## src/rtl/smiley_hit_ctrl_if.sv

```systemverilog
// Signal bundle between the drawing-request mux, the hit controller and the smiley mover.
// The master drives scan position and drawing requests; the slave returns movement commands.
interface smiley_hit_ctrl_if;
    logic        startOfFrame;
    logic [10:0] pixelX;
    logic [10:0] pixelY;
    logic        smileyDR;
    logic        obstacleDR;
    logic        borderDR;
    logic        collision;
    logic        X_direction;
    logic        toggleY;
    logic [7:0]  hitCount;

    modport master (
        output startOfFrame, pixelX, pixelY, smileyDR, obstacleDR, borderDR,
        input  collision, X_direction, toggleY, hitCount
    );

    modport slave (
        input  startOfFrame, pixelX, pixelY, smileyDR, obstacleDR, borderDR,
        output collision, X_direction, toggleY, hitCount
    );
endinterface

```

## src/rtl/smiley_hit_ctrl.sv

```systemverilog
// Frame-based hit controller: collects smiley/obstacle/border overlaps during a frame and
// turns them into collision, X_direction and toggleY commands at the next startOfFrame.
module smiley_hit_ctrl #(
    parameter int SCREEN_W       = 640,
    parameter int SCREEN_H       = 480,
    parameter int EDGE           = 8,
    parameter int LOCKOUT_FRAMES = 4,
    parameter int TOGGLE_HOLD    = 2
) (
    input logic          clk,
    input logic          resetN,
    smiley_hit_ctrl_if.slave bus
);

    localparam int LW = (LOCKOUT_FRAMES > 0) ? $clog2(LOCKOUT_FRAMES + 1) : 1;
    localparam int HW = (TOGGLE_HOLD > 1) ? $clog2(TOGGLE_HOLD + 1) : 1;

    localparam logic [10:0] LEFT_LIM   = 11'(EDGE);
    localparam logic [10:0] RIGHT_LIM  = 11'(SCREEN_W - EDGE);
    localparam logic [10:0] TOP_LIM    = 11'(EDGE);
    localparam logic [10:0] BOTTOM_LIM = 11'(SCREEN_H - EDGE);

    typedef enum logic {ARMED, LOCKOUT} state_t;

    state_t          state, state_n;
    logic            obs_flag, obs_flag_n;
    logic            brd_flag, brd_flag_n;
    logic [10:0]     hit_x, hit_x_n;
    logic [10:0]     hit_y, hit_y_n;
    logic [LW-1:0]   lock_cnt, lock_cnt_n;
    logic [HW-1:0]   hold_cnt, hold_cnt_n;
    logic            collision_r, collision_n;
    logic            x_dir, x_dir_n;
    logic            toggle_r, toggle_n;
    logic [7:0]      hit_count, hit_count_n;

    logic obs_hit;
    logic brd_hit;

    function automatic logic [7:0] sat_inc8(input logic [7:0] v);
        return (v == 8'hFF) ? v : v + 8'd1;
    endfunction

    assign obs_hit = bus.smileyDR && bus.obstacleDR;
    assign brd_hit = bus.smileyDR && bus.borderDR;

    always_ff @(posedge clk or negedge resetN) begin
        if (!resetN) begin
            state       <= ARMED;
            obs_flag    <= 1'b0;
            brd_flag    <= 1'b0;
            hit_x       <= '0;
            hit_y       <= '0;
            lock_cnt    <= '0;
            hold_cnt    <= '0;
            collision_r <= 1'b0;
            x_dir       <= 1'b1;
            toggle_r    <= 1'b0;
            hit_count   <= '0;
        end else begin
            state       <= state_n;
            obs_flag    <= obs_flag_n;
            brd_flag    <= brd_flag_n;
            hit_x       <= hit_x_n;
            hit_y       <= hit_y_n;
            lock_cnt    <= lock_cnt_n;
            hold_cnt    <= hold_cnt_n;
            collision_r <= collision_n;
            x_dir       <= x_dir_n;
            toggle_r    <= toggle_n;
            hit_count   <= hit_count_n;
        end
    end

    always_comb begin
        state_n     = state;
        obs_flag_n  = obs_flag;
        brd_flag_n  = brd_flag;
        hit_x_n     = hit_x;
        hit_y_n     = hit_y;
        lock_cnt_n  = lock_cnt;
        hold_cnt_n  = (hold_cnt != '0) ? hold_cnt - HW'(1) : '0;
        collision_n = 1'b0;
        x_dir_n     = x_dir;
        hit_count_n = hit_count;

        case (state)
            ARMED: begin
                if (bus.startOfFrame) begin
                    obs_flag_n = 1'b0;
                    brd_flag_n = 1'b0;
                    hit_x_n    = '0;
                    hit_y_n    = '0;
                    if (obs_flag) begin
                        collision_n = 1'b1;
                        hit_count_n = sat_inc8(hit_count);
                        if (LOCKOUT_FRAMES > 0) begin
                            state_n    = LOCKOUT;
                            lock_cnt_n = LW'(LOCKOUT_FRAMES);
                        end
                    end else if (brd_flag) begin
                        if (hit_x < LEFT_LIM) begin
                            x_dir_n = 1'b1;
                        end else if (hit_x >= RIGHT_LIM) begin
                            x_dir_n = 1'b0;
                        end
                        if ((hit_y < TOP_LIM) || (hit_y >= BOTTOM_LIM)) begin
                            hold_cnt_n = HW'(TOGGLE_HOLD);
                        end
                    end
                    // An overlap on the SOF cycle belongs to the frame that starts here.
                    if (state_n == ARMED) begin
                        if (obs_hit) begin
                            obs_flag_n = 1'b1;
                        end
                        if (brd_hit) begin
                            brd_flag_n = 1'b1;
                            hit_x_n    = bus.pixelX;
                            hit_y_n    = bus.pixelY;
                        end
                    end
                end else begin
                    if (obs_hit) begin
                        obs_flag_n = 1'b1;
                    end
                    if (brd_hit && !brd_flag) begin
                        brd_flag_n = 1'b1;
                        hit_x_n    = bus.pixelX;
                        hit_y_n    = bus.pixelY;
                    end
                end
            end
            LOCKOUT: begin
                obs_flag_n = 1'b0;
                brd_flag_n = 1'b0;
                hit_x_n    = '0;
                hit_y_n    = '0;
                if (bus.startOfFrame) begin
                    lock_cnt_n = lock_cnt - LW'(1);
                    if (lock_cnt == LW'(1)) begin
                        state_n = ARMED;
                    end
                end
            end
            default: state_n = ARMED;
        endcase

        toggle_n = (hold_cnt_n != '0);
    end

    assign bus.collision   = collision_r;
    assign bus.X_direction = x_dir;
    assign bus.toggleY     = toggle_r;
    assign bus.hitCount    = hit_count;

endmodule

```

## src/flat_wrapper.sv

```systemverilog
// flat-port wrapper written by rule: the top's interface ports become plain ports
module smiley_hit_ctrl_flat 
#(
    parameter int SCREEN_W       = 640,
    parameter int SCREEN_H       = 480,
    parameter int EDGE           = 8,
    parameter int LOCKOUT_FRAMES = 4,
    parameter int TOGGLE_HOLD    = 2
)
  (clk, resetN, bus_startOfFrame, bus_pixelX, bus_pixelY, bus_smileyDR, bus_obstacleDR, bus_borderDR, bus_collision, bus_X_direction, bus_toggleY, bus_hitCount);
  smiley_hit_ctrl_if bus_i ();
  input logic clk;
  input logic resetN;
  input wire logic [$bits(bus_i.startOfFrame)-1:0] bus_startOfFrame;
  input wire logic [$bits(bus_i.pixelX)-1:0] bus_pixelX;
  input wire logic [$bits(bus_i.pixelY)-1:0] bus_pixelY;
  input wire logic [$bits(bus_i.smileyDR)-1:0] bus_smileyDR;
  input wire logic [$bits(bus_i.obstacleDR)-1:0] bus_obstacleDR;
  input wire logic [$bits(bus_i.borderDR)-1:0] bus_borderDR;
  output wire logic [$bits(bus_i.collision)-1:0] bus_collision;
  output wire logic [$bits(bus_i.X_direction)-1:0] bus_X_direction;
  output wire logic [$bits(bus_i.toggleY)-1:0] bus_toggleY;
  output wire logic [$bits(bus_i.hitCount)-1:0] bus_hitCount;
  assign bus_i.startOfFrame = bus_startOfFrame;
  assign bus_i.pixelX = bus_pixelX;
  assign bus_i.pixelY = bus_pixelY;
  assign bus_i.smileyDR = bus_smileyDR;
  assign bus_i.obstacleDR = bus_obstacleDR;
  assign bus_i.borderDR = bus_borderDR;
  assign bus_collision = bus_i.collision;
  assign bus_X_direction = bus_i.X_direction;
  assign bus_toggleY = bus_i.toggleY;
  assign bus_hitCount = bus_i.hitCount;
  smiley_hit_ctrl #(.SCREEN_W(SCREEN_W), .SCREEN_H(SCREEN_H), .EDGE(EDGE), .LOCKOUT_FRAMES(LOCKOUT_FRAMES), .TOGGLE_HOLD(TOGGLE_HOLD)) u_core (.clk(clk), .resetN(resetN), .bus(bus_i));
endmodule
```

## config.mk

```make
export PLATFORM = ihp-sg13g2
export DESIGN_NAME = smiley_hit_ctrl_flat
export DESIGN_NICKNAME = d
export VERILOG_FILES = /design/src/rtl/smiley_hit_ctrl_if.sv /design/src/rtl/smiley_hit_ctrl.sv /design/src/flat_wrapper.sv
export SDC_FILE = /design/constraint.sdc
export NUM_CORES = 1
export LEC_CHECK = 0
export BUFFER_PORTS_ARGS = -buffer_cell sg13g2_buf_4
export CAP_MARGIN = 10
export CORE_ASPECT_RATIO = 1.25
export CORE_MARGIN = 20
export CORE_UTILIZATION = 54
export CTS_BUF_LIST = sg13g2_buf_4 sg13g2_buf_8
export DETAILED_ROUTE_END_ITERATION = 10
export PLACE_DENSITY_LB_ADDON = 0.3
export SYNTH_ARGS = -nofsm -noshare
export SYNTH_HDL_FRONTEND = slang
export SYNTH_SLANG_ARGS = --single-unit
```

## constraint.sdc

```tcl
create_clock -name clk -period 1.1 [get_ports clk]
set_input_delay 0.165 -clock clk [delete_from_list [all_inputs] [get_ports clk]]
set_output_delay 0.165 -clock clk [all_outputs]
set_load 0.005 [all_outputs]
```

* Word level (Yosys, flattened, before mapping) *
Index checks and enable logic that the tools add are counted.

word-level totals
  bits in registers = 41
  input bits = 28
  output and inout port bits = 11

operators by class
  reduce and logical (&&, ||, !) cells = 11
  multiplexer cells = 41
  add/subtract/negate cells = 3
  $lt $le $gt $ge = 4
  bitwise operators = 3
  equal/unequal tests = 7

operators with widths
  kind                                                                 number
  two-way mux 11 bit                                                   8
  one-hot mux 11 bit (2 select lines)                                  2
  less-than comparator 11 x 4 -> 1 bit, second input constant          2
  two-way mux 1 bit                                                    18
  two-way mux 2 bit                                                    6
  greater-or-equal comparator 11 x 10 -> 1 bit, second input constant  1
  greater-or-equal comparator 11 x 9 -> 1 bit, second input constant   1
  two-way mux 3 bit                                                    3
  adder 8 x 1 -> 8 bit, second input constant                          1
  equality test 8 bit, second input constant                           1
  != test 3 x 2 -> 1 bit, second input constant                        2
  one-hot mux 1 bit (2 select lines)                                   3
  one-hot mux 3 bit (2 select lines)                                   1
  nonzero test 2 bit                                                   3
  AND reduction 5 bit                                                  1
  != test 2 bit, second input constant                                 2
  AND reduction 4 bit                                                  1
  equality test 3 x 1 -> 1 bit, second input constant                  1
  logical AND 1 bit                                                    3
  inverter 1 bit                                                       3
  AND reduction 3 bit                                                  1
  subtractor 3 x 1 -> 3 bit, second input constant                     1
  != test 2 x 1 -> 1 bit, second input constant                        1
  subtractor 2 x 1 -> 2 bit, second input constant                     1
  2 further kinds                                                      2

* Logic depth before layout (Yosys ltp) *
Gate-level depths: netlist (run 1).

  depth after elaboration = 8
  gate-level depth with buffers = 6

* Worst setup path before layout (run 1) *
No wires, ideal clock.

  path type = register to register
  start point = register u_core.obs_flag
  end point = register u_core.hit_count[4], in the netlist u_core.bus.hitCount[4]
  period minus slack after synthesis = 928 ps
  path slack = 172 ps
  data arrival time = 806 ps
  path buffers = 0
  stages on the path, launching flop included = 5
  required time = 978 ps
  setup time = 122 ps
  cells stage by stage = dfrbpq_1 > nand3b_1 > or2_2 > nor2_2 > mux2_1

between the ends
  cells in the longest elaborated chain, start to end = 1

RTL lines
  what                           line                   text
  start: declaration             smiley_hit_ctrl.sv:26  logic obs_flag, obs_flag_n;
  start signal: assignment       smiley_hit_ctrl.sv:62  obs_flag <= obs_flag_n;
  AND reduction 4 bit (no line)  n/a
  end signal: assignment         smiley_hit_ctrl.sv:71  hit_count <= hit_count_n;
  end: declaration               smiley_hit_ctrl.sv:35  logic [7:0] hit_count, hit_count_n;

No other way between the ends.
A chain may end at the register's enable or synchronous reset.

* Worst setup path after layout (run 1) *
Same ends and word-level chain as after synthesis.

==> impl_metrics.tcl, run 1 <==
set metrics [dict create \
    num-nets-final 254 \
    max_cap_viol_count 0 \
    wl_metal3_microns 2070 \
    clkSlewWorstSetupHoldPaths_ns 0.04 \
    die-height_microns 123 \
    cp-end-kind "flop" \
    wirelength_microns 5080 \
    dieArea_sq_um 13100 \
    synth_cell_types 28 \
    grt_pass1_vias 1354 \
    cts_made_buffers 9 \
    synth_top_area_share_pct 57.7 \
    antennaDiodeCount 0 \
    wl_metal2_microns 2850 \
    rows 21 \
    die_width_microns 106 \
    setup_violations 0 \
    clock_path_buffers 2 \
    hp-class "primary input to flop" \
    highest_layer "Metal5" \
    fin_skew_ns 0.00629 \
    cts_setup_buffers 0 \
    n_tap_cell 0 \
    worst_pin_slew_ns 0.236 \
    fin_hold_ws_ns 0.106 \
    syn_area_sq_um 2970 \
    syn_avg_cell_area_sq_um 17.1 \
    status "finished, final reports clean" \
    drv_fanout 0 \
    core-area_sq_um 5220 \
    yosysTopAreaCell "dfrbpq_1" \
    ant_nets 0 \
    grtUsageTotal_pct 5.63 \
    peakVddDrop_mv 9.35 \
    seq_area_frac_synth_pct 57.7 \
    synth-warning-count 1 \
    antenna_found_initial 0 \
    final_cell_area_sq_um 3610 \
    metal4_length_microns 139 \
    clkLatencyLatePin_ns 0.22 \
    wire_per_inst_microns 22.2 \
    grt_first_pass_wirelength_microns 8130 \
    setup_tns_ns 0 \
    drt_iter0_markers 41 \
    area.growth.synth_to_final_pct 21.4 \
    finalCriticalPeriod_ns 0.981 \
    grt_max_degree 9 \
    synth_ff_type "dfrbpq_1" \
    worstSetupPathType "flop to flop" \
    slew_violations 0 \
    drt_pass1_iterations 4 \
    cp_data_required_time_ns 1.20 \
    overflow 0 \
    cts_resized 0 \
    max_slew_margin_pct 90.6 \
    yosys-top-cells-count "dfrbpq_1 (35), nand2_1 (27), o21ai_1 (26), inv_1 (22), a21oi_1 (12)" \
    holdBufCountCts 0 \
    drc 0 \
    power.density_nw_per_um2 940 \
    tritoncts "built" \
    synth.most_common_cell "dfrbpq_1" \
    drive_above_1_share_pct 21.8 \
    cellLeakagePower_nw 123 \
    gp_congestion 0.487 \
    syn-instance-count 174 \
    h-tree-depth 3 \
    synthTopCellsByArea "dfrbpq_1 (58%), o21ai_1 (7.9%), nand2_1 (6.6%)" \
    cts-root-buf "buf_4" \
    dpl-instance-area_sq_um 3440 \
    dp.final_hpwl_microns 3990 \
    port_buffers 32 \
    clock_sinks 35 \
    dr_total_vias 1332 \
    crit_path_start_kind "flop" \
    start_util_pct 56.9 \
    yosys_register_bits 35 \
    crit_path_max_fanout 7 \
    io_pins 39 \
    hold_viol 0 \
    post-route-period-util_pct 89.2 \
    crit_arrival_ns 1.08 \
    rsz0062_at_grt "false" \
    timing.fmax_ghz 1.02 \
    synth_nets 202 \
    drt-vias-per-instance 5.82 \
]
## layout by cell type (no fill, tap or decap), drive strengths merged
cell    count
nor3        4
nand2b      3
dfrbpq     35
nand3b      2
a21oi      12
and2        1
nor4        2
nand4       4
nor2        9
a21o        3
or2         4
nand3       3
o21ai      26
nor2b       4
inv        28
buf        55
a22oi       2
nand2      28
mux2        4
## worst max-delay path, stage by stage, from the launching register on
cell	delay, ns
dfrbpq_1	0.26
nand3b_1	0.11
buf_4	0.10
or2_2	0.15
nor2_2	0.06
mux2_1	0.17
## power breakdown
| group | internal (mW) | total, mW | switching, mW |
|---|---|---|---|
| clock | 0.313 | 0.605 | 0.292 |
| sequential | 2.07 | 2.22 | 0.147 |
| combinational | 0.288 | 0.573 | 0.285 |
| total | 2.67 | 3.39 | 0.724 |
## flip-flops by register name, indices dropped and copies added, names as in the netlist
register                cells
u_core.bus.toggleY          1
u_core.bus.collision        1
u_core.state                1
u_core.bus.X_direction      1
u_core.hit_x                8
u_core.hit_y                8
u_core.lock_cnt             3
u_core.brd_flag             1
u_core.hold_cnt             2
u_core.bus.hitCount         8
u_core.obs_flag             1
## per-layer routing
layer   global-route usage, %  vias up
Metal2                   14.7      590
Metal5                      0        -
Metal1                      -      709
Metal3                   8.47       31
Metal4                      0        2
## final timing paths
path | from | to | slack [ns] | cells past startpoint
setup / recovery | u_core.obs_flag$_DFFE_PN0P_ | u_core.bus.hitCount[4]$_DFFE_PN0P_ | 0.12 | 5
min in group asynchronous | resetN | u_core.obs_flag$_DFFE_PN0P_ | 0.16 | 1
max in group asynchronous | resetN | u_core.hit_x[6]$_DFFE_PN0P_ | 0.64 | 2
hold reg to reg | u_core.hold_cnt[0]$_DFF_PN0_ | u_core.hold_cnt[0]$_DFF_PN0_ | 0.27 | 1
hold / removal | bus_pixelY[4] | u_core.hit_y[4]$_DFFE_PN0P_ | 0.11 | 3
setup reg to reg | u_core.obs_flag$_DFFE_PN0P_ | u_core.bus.hitCount[4]$_DFFE_PN0P_ | 0.12 | 5
## stage by stage
step           power (mW)  std cells  worst slack, ns  util (%)
4_1_cts              3.41        228           0.0453      68.9
2_1_floorplan        2.55        174            0.172         -
5_1_grt              3.56        229           0.0483      69.1
3_3_place_gp         2.77        214            0.124      65.8
3_5_place_dp         2.81        214           0.0706      65.8
6_report             3.39        229            0.119      69.1
## final cells by class
type	instances	area, sq um
inverters	23	127
clock inverters	5	27.2
fillers	250	1610
clock buffers	9	131
multi-input cells	111	1040
flip-flops and latches	35	1710
repair buffers	46	573
## cells by family after synthesis
logic type | after synthesis | synth area share [%]
AND/OR/NAND/NOR | 64 | 18.7
AO/OA/AOI/OAI | 43 | 13.6
flip-flops | 35 | 57.7
buffers and inverters | 28 | 7.45
multiplexers | 4 | 2.50
Power figures use the tool's default switching activity.
==> inputs of run 2 (changes only) <==
CORE_ASPECT_RATIO = unset   (was 1.25)
==> run 2 against run 1 <==
  * Combinational power increased by 3%
  * Global-route usage increased by 0.51 points
  * First-iteration DRC count increased by 78%
  * Sequential share of layout area decreased by 0.24 points
  * Sequential power about the same
  * Worst setup slack got worse by 0.050 ns
  * Critical path type unchanged
==> impl_metrics.tcl, run 2 (synthesis results as in run 1) <==
set metrics [dict create \
    drive_above_1_share_pct 22.5 \
    drt-vias-per-instance 5.84 \
    globalRoutemetal4Util_pct 0 \
    overflow 0 \
    tritoncts "built" \
    cellLeakagePower_nw 113 \
    max_cap_viol_count 0 \
    grt.busiest_layer "Metal2" \
    antennaDiodeCount 0 \
    power.density_nw_per_um2 942 \
    crit_path_max_fanout 7 \
    grtUsageTotal_pct 6.14 \
    cts_made_buffers 9 \
    fin_skew_ns 0.00434 \
    slew_violations 0 \
    die_width_microns 114 \
    drt_iter0_markers 73 \
    wl_metal2_microns 3030 \
    peakVddDrop_mv 3.63 \
    crit_arrival_ns 1.13 \
    wl_metal3_microns 2020 \
    core-area_sq_um 5030 \
    dieArea_sq_um 13000 \
    finalCriticalPeriod_ns 1.03 \
    start_util_pct 59.1 \
    metal3_usage_pct 8.23 \
    post-route-period-util_pct 93.7 \
    max_slew_margin_pct 89.2 \
    antenna_found_initial 0 \
    dr_total_vias 1349 \
    rsz0062_at_grt "false" \
    wirelength_microns 5240 \
    worst_pin_slew_ns 0.270 \
    hold_viol 0 \
    setup_violations 0 \
    cts-root-buf "buf_4" \
    min_path_cells 3 \
    metal4_length_microns 178 \
    preCtsSetupSlack_ns 0.0354 \
    io_pins 39 \
    gp_congestion 0.503 \
    grt_max_degree 9 \
    clkSlewWorstSetupHoldPaths_ns 0.04 \
    metal2_usage_pct 17.5 \
    n_tap_cell 0 \
    status "finished, final reports clean" \
    clkLatencyLatePin_ns 0.22 \
    drc 0 \
    fin_hold_ws_ns 0.103 \
    dp.final_hpwl_microns 4120 \
    cts_resized 0 \
    final_common_cell "buf_4" \
    setup_tns_ns 0 \
    die-height_microns 114 \
    hp-class "primary input to flop" \
    grt_first_pass_wirelength_microns 8420 \
    h-tree-depth 3 \
    final_cell_mix "buf_4 (42), dfrbpq_1 (35), inv_1 (27), nand2_1 (27), o21ai_1 (26)" \
    num-nets-final 256 \
    timing.fmax_ghz 0.971 \
    port_buffers 32 \
    drt_pass1_iterations 4 \
    clock_sinks 35 \
    cp-end-kind "flop" \
    rows 18 \
    area.growth.synth_to_final_pct 22.0 \
    crit_path_start_kind "flop" \
    worstSetupPathType "flop to flop" \
    drv_fanout 0 \
    grt_pass1_vias 1376 \
    worst_slack_ns 0.0696 \
    worst_r2r_path_depth 5 \
    ant_nets 0 \
    wire_per_inst_microns 22.7 \
    clock_path_buffers 2 \
    holdBufCountCts 0 \
    cp_data_required_time_ns 1.20 \
]
[run 2: per-stage QoR]
stage               area, sq um  power (mW)  util, %  cells
finish                     3630        3.42     72.1    231
CTS                        3610        3.44     71.8    230
global route               3630        3.59     72.1    231
floorplan                  2970        2.55        -    174
global placement           3450        2.78     68.7    216
detailed placement         3450        2.82     68.7    216
[run 2: worst max-delay path: stages (launching register included)]
cell and delay (ns):
dfrbpq_1 0.26, nand3b_1 0.14, buf_4 0.12, nor3_2 0.17
nand2_2 0.09, mux2_1 0.14
[run 2: final cells by class]
type	count	area [sq um]
sequential	35	1710
clock buffer	9	131
inverter	23	127
multi-input combinational	111	1040
fill	218	1400
clock inverter	5	27.2
timing repair buffer	48	591
[run 2: report_power, final]
group	internal (mW)	total (mW)	switching [mW]
Sequential	2.07	2.21	0.144
Combinational	0.292	0.592	0.299
Clock	0.313	0.613	0.299
[run 2: final timing paths]
check | from | to | slack, ns
min | bus_pixelY[6] | u_core.hit_y[6]$_DFFE_PN0P_ | 0.10
min in group asynchronous | resetN | u_core.bus.hitCount[1]$_DFFE_PN0P_ | 0.15
max | u_core.obs_flag$_DFFE_PN0P_ | u_core.bus.hitCount[6]$_DFFE_PN0P_ | 0.07
max in group asynchronous | resetN | u_core.hit_y[4]$_DFFE_PN0P_ | 0.66
min reg2reg | u_core.hold_cnt[0]$_DFF_PN0_ | u_core.hold_cnt[0]$_DFF_PN0_ | 0.27
max reg2reg | u_core.obs_flag$_DFFE_PN0P_ | u_core.bus.hitCount[6]$_DFFE_PN0P_ | 0.07
[run 2: what timing repair did]
| item | 4_1_cts | 5_1_grt |
|---|---|---|
| hold endpoints to repair | 0 | 0 |
| setup buffers | 0 | 1 |
| endpoints found under the setup margin | 0 | 3 |
[run 2: routing by layer]
layer,vias up,share of wire (%)
Metal1,715,-
Metal2,598,58
Metal3,34,39
Metal4,2,3.4
Metal5,-,0.25
==> inputs of run 3 (changes only) <==
CELL_PAD_IN_SITES_DETAIL_PLACEMENT = 1   (was unset)
CELL_PAD_IN_SITES_GLOBAL_PLACEMENT = 2   (was unset)
CORE_UTILIZATION = 36   (was 54)
CTS_BUF_LIST = sg13g2_buf_8   (was sg13g2_buf_4 sg13g2_buf_8)
PLACE_DENSITY_LB_ADDON = 0.1   (was 0.3)
==> run 3 against run 2 <==
  * Combinational power fell by 1%
  * Global-route usage fell by 1.2 points
  * Cell area rose by 2.5%
  * Register-to-register slack improved by 0.03 ns
  * Via count fell by 4.4%
  * Sequential power barely moved
  * Fmax rose by 3.0%
  * Critical path depth fell by 1
  * Flip-flop and latch count did not move
  * Hold slack improved by 0.054 ns
  * Clock skew fell by 0.0016 ns
  * Critical endpoint unchanged
  * Largest power group unchanged
==> impl_metrics.tcl, run 3 (synthesis results as in run 1) <==
set metrics [dict create \
    status "finished, final reports clean" \
    rows 23 \
    drt_iter0_markers 56 \
    dp_cells 217 \
    drc 0 \
    clkSlewWorstSetupHoldPaths_ns 0.03 \
    crit_path_start_kind "flop" \
    tritoncts "built" \
    die_width_microns 131 \
    grt_first_pass_wirelength_microns 9240 \
    die-height_microns 131 \
    area.growth.synth_to_final_pct 25.0 \
    dieArea_sq_um 17100 \
    cp_data_required_time_ns 1.15 \
    hp-class "primary input to flop" \
    rsz0062_at_grt "false" \
    finalCriticalPeriod_ns 1.00 \
    power.switching_uw 802 \
    worstSetupPathType "flop to flop" \
    grt_max_degree 9 \
    fin_hold_ws_ns 0.157 \
    n_tap_cell 0 \
    post-route-period-util_pct 90.9 \
    timing.fmax_ghz 1.00 \
    final_common_cell "dfrbpq_1" \
    gp_congestion 0.504 \
    drv_fanout 0 \
    cts_made_buffers 9 \
    cp_slowest_cell "dfrbpq_1" \
    overflow 0 \
    power.share.switching_pct 21.2 \
    hold_viol 0 \
    antenna_found_initial 0 \
    power.density_nw_per_um2 1020 \
    cp_num_buf_inv 0 \
    setup_violations 0 \
    holdBufCountCts 0 \
    max_slew_margin_pct 87.8 \
    final_cell_area_sq_um 3720 \
    cpLargestDelayFamily "simple AND/OR/NAND/NOR gates" \
    drt-vias-per-instance 5.58 \
    dr_total_vias 1290 \
    fin_skew_ns 0.00277 \
    core-area_sq_um 7850 \
    peakVddDrop_mv 7.41 \
    dp.final_hpwl_microns 4400 \
    port_buffers 32 \
    num-nets-final 256 \
    drive_above_1_share_pct 22.1 \
    cts_setup_buffers 0 \
    grt_pass1_vias 1418 \
    p_int_mw 2.98 \
    critPathMaxStageDelay_ns 0.23 \
    h-tree-depth 3 \
    dpl-instance-area_sq_um 3480 \
    max_cap_viol_count 0 \
    preCtsSetupSlack_ns 0.0316 \
    worst_pin_slew_ns 0.306 \
    cp-end-kind "flop" \
    total_power_mw 3.79 \
    cellLeakagePower_nw 260 \
    pwr-share-seq_pct 58.9 \
    final_cell_mix "dfrbpq_1 (35), buf_4 (32), inv_1 (27), nand2_1 (27), o21ai_1 (26)" \
    antennaDiodeCount 0 \
    cts_resized 0 \
    io_pins 39 \
    cts-root-buf "buf_8" \
    worst_slack_ns 0.0998 \
    ant_nets 0 \
    wire_per_inst_microns 24.2 \
    clock_sinks 35 \
    clkLatencyLatePin_ns 0.17 \
    wirelength_microns 5590 \
    start_util_pct 37.9 \
    pwr-share-comb_pct 15.4 \
    setup_tns_ns 0 \
    fin_cells 231 \
    crit_arrival_ns 1.05 \
    clock_path_buffers 2 \
    worstPathCellList "nand3b_1 -> nor3_2 -> nand2_2 -> mux2_1" \
    slew_violations 0 \
    final_util_pct 47.4 \
    clockPowerShare_pct 25.7 \
    crit_path_max_fanout 5 \
    drt_pass1_iterations 4 \
    grtUsageTotal_pct 4.92 \
]
[run 3: metal layers]
metal	wire, microns	vias to the layer above	part of all wire (%)	track usage (%)
Metal5	0	-	0	0
Metal4	3	0	0.054	0
Metal3	2300	2	41	6.89
Metal2	3280	574	59	13.7
Metal1	-	714	-	-
[run 3: power by group through the flow]
stage	combinational (mW)	sequential (mW)	clock [mW]
final	0.584	2.23	0.972
after floorplan	0.357	2.20	0
after global routing	0.669	2.25	1.06
after CTS	0.596	2.23	0.999
after global placement	0.569	2.23	0
after detailed placement	0.592	2.25	0
[run 3: layout make-up]
type                    instances  area, sq um
clock buffers                   9          212
clock inverters                 5         27.2
fillers                       531         4130
inverters                      23          127
multi-input cells             111         1040
flip-flops and latches         35         1710
repair buffers                 48          599
[run 3: path summary, 6_finish.rpt]
check | startpoint | end | slack (ns) | cells past startpoint
setup / recovery | u_core.obs_flag$_DFFE_PN0P_ | u_core.bus.hitCount[6]$_DFFE_PN0P_ | 0.1 | 4
hold / removal | bus_pixelY[7] | u_core.hit_y[7]$_DFFE_PN0P_ | 0.16 | 3
setup reg to reg | u_core.obs_flag$_DFFE_PN0P_ | u_core.bus.hitCount[6]$_DFFE_PN0P_ | 0.1 | 4
hold reg to reg | u_core.hold_cnt[0]$_DFF_PN0_ | u_core.hold_cnt[0]$_DFF_PN0_ | 0.26 | 1
max in group asynchronous | resetN | u_core.bus.hitCount[4]$_DFFE_PN0P_ | 0.63 | 2
min in group asynchronous | resetN | u_core.brd_flag$_DFFE_PN0P_ | 0.30 | 2
[run 3: worst min-delay path, cell delays in order]
cell     delay, ns
buf_4         0.06
nand2_1       0.03
o21ai_1       0.04
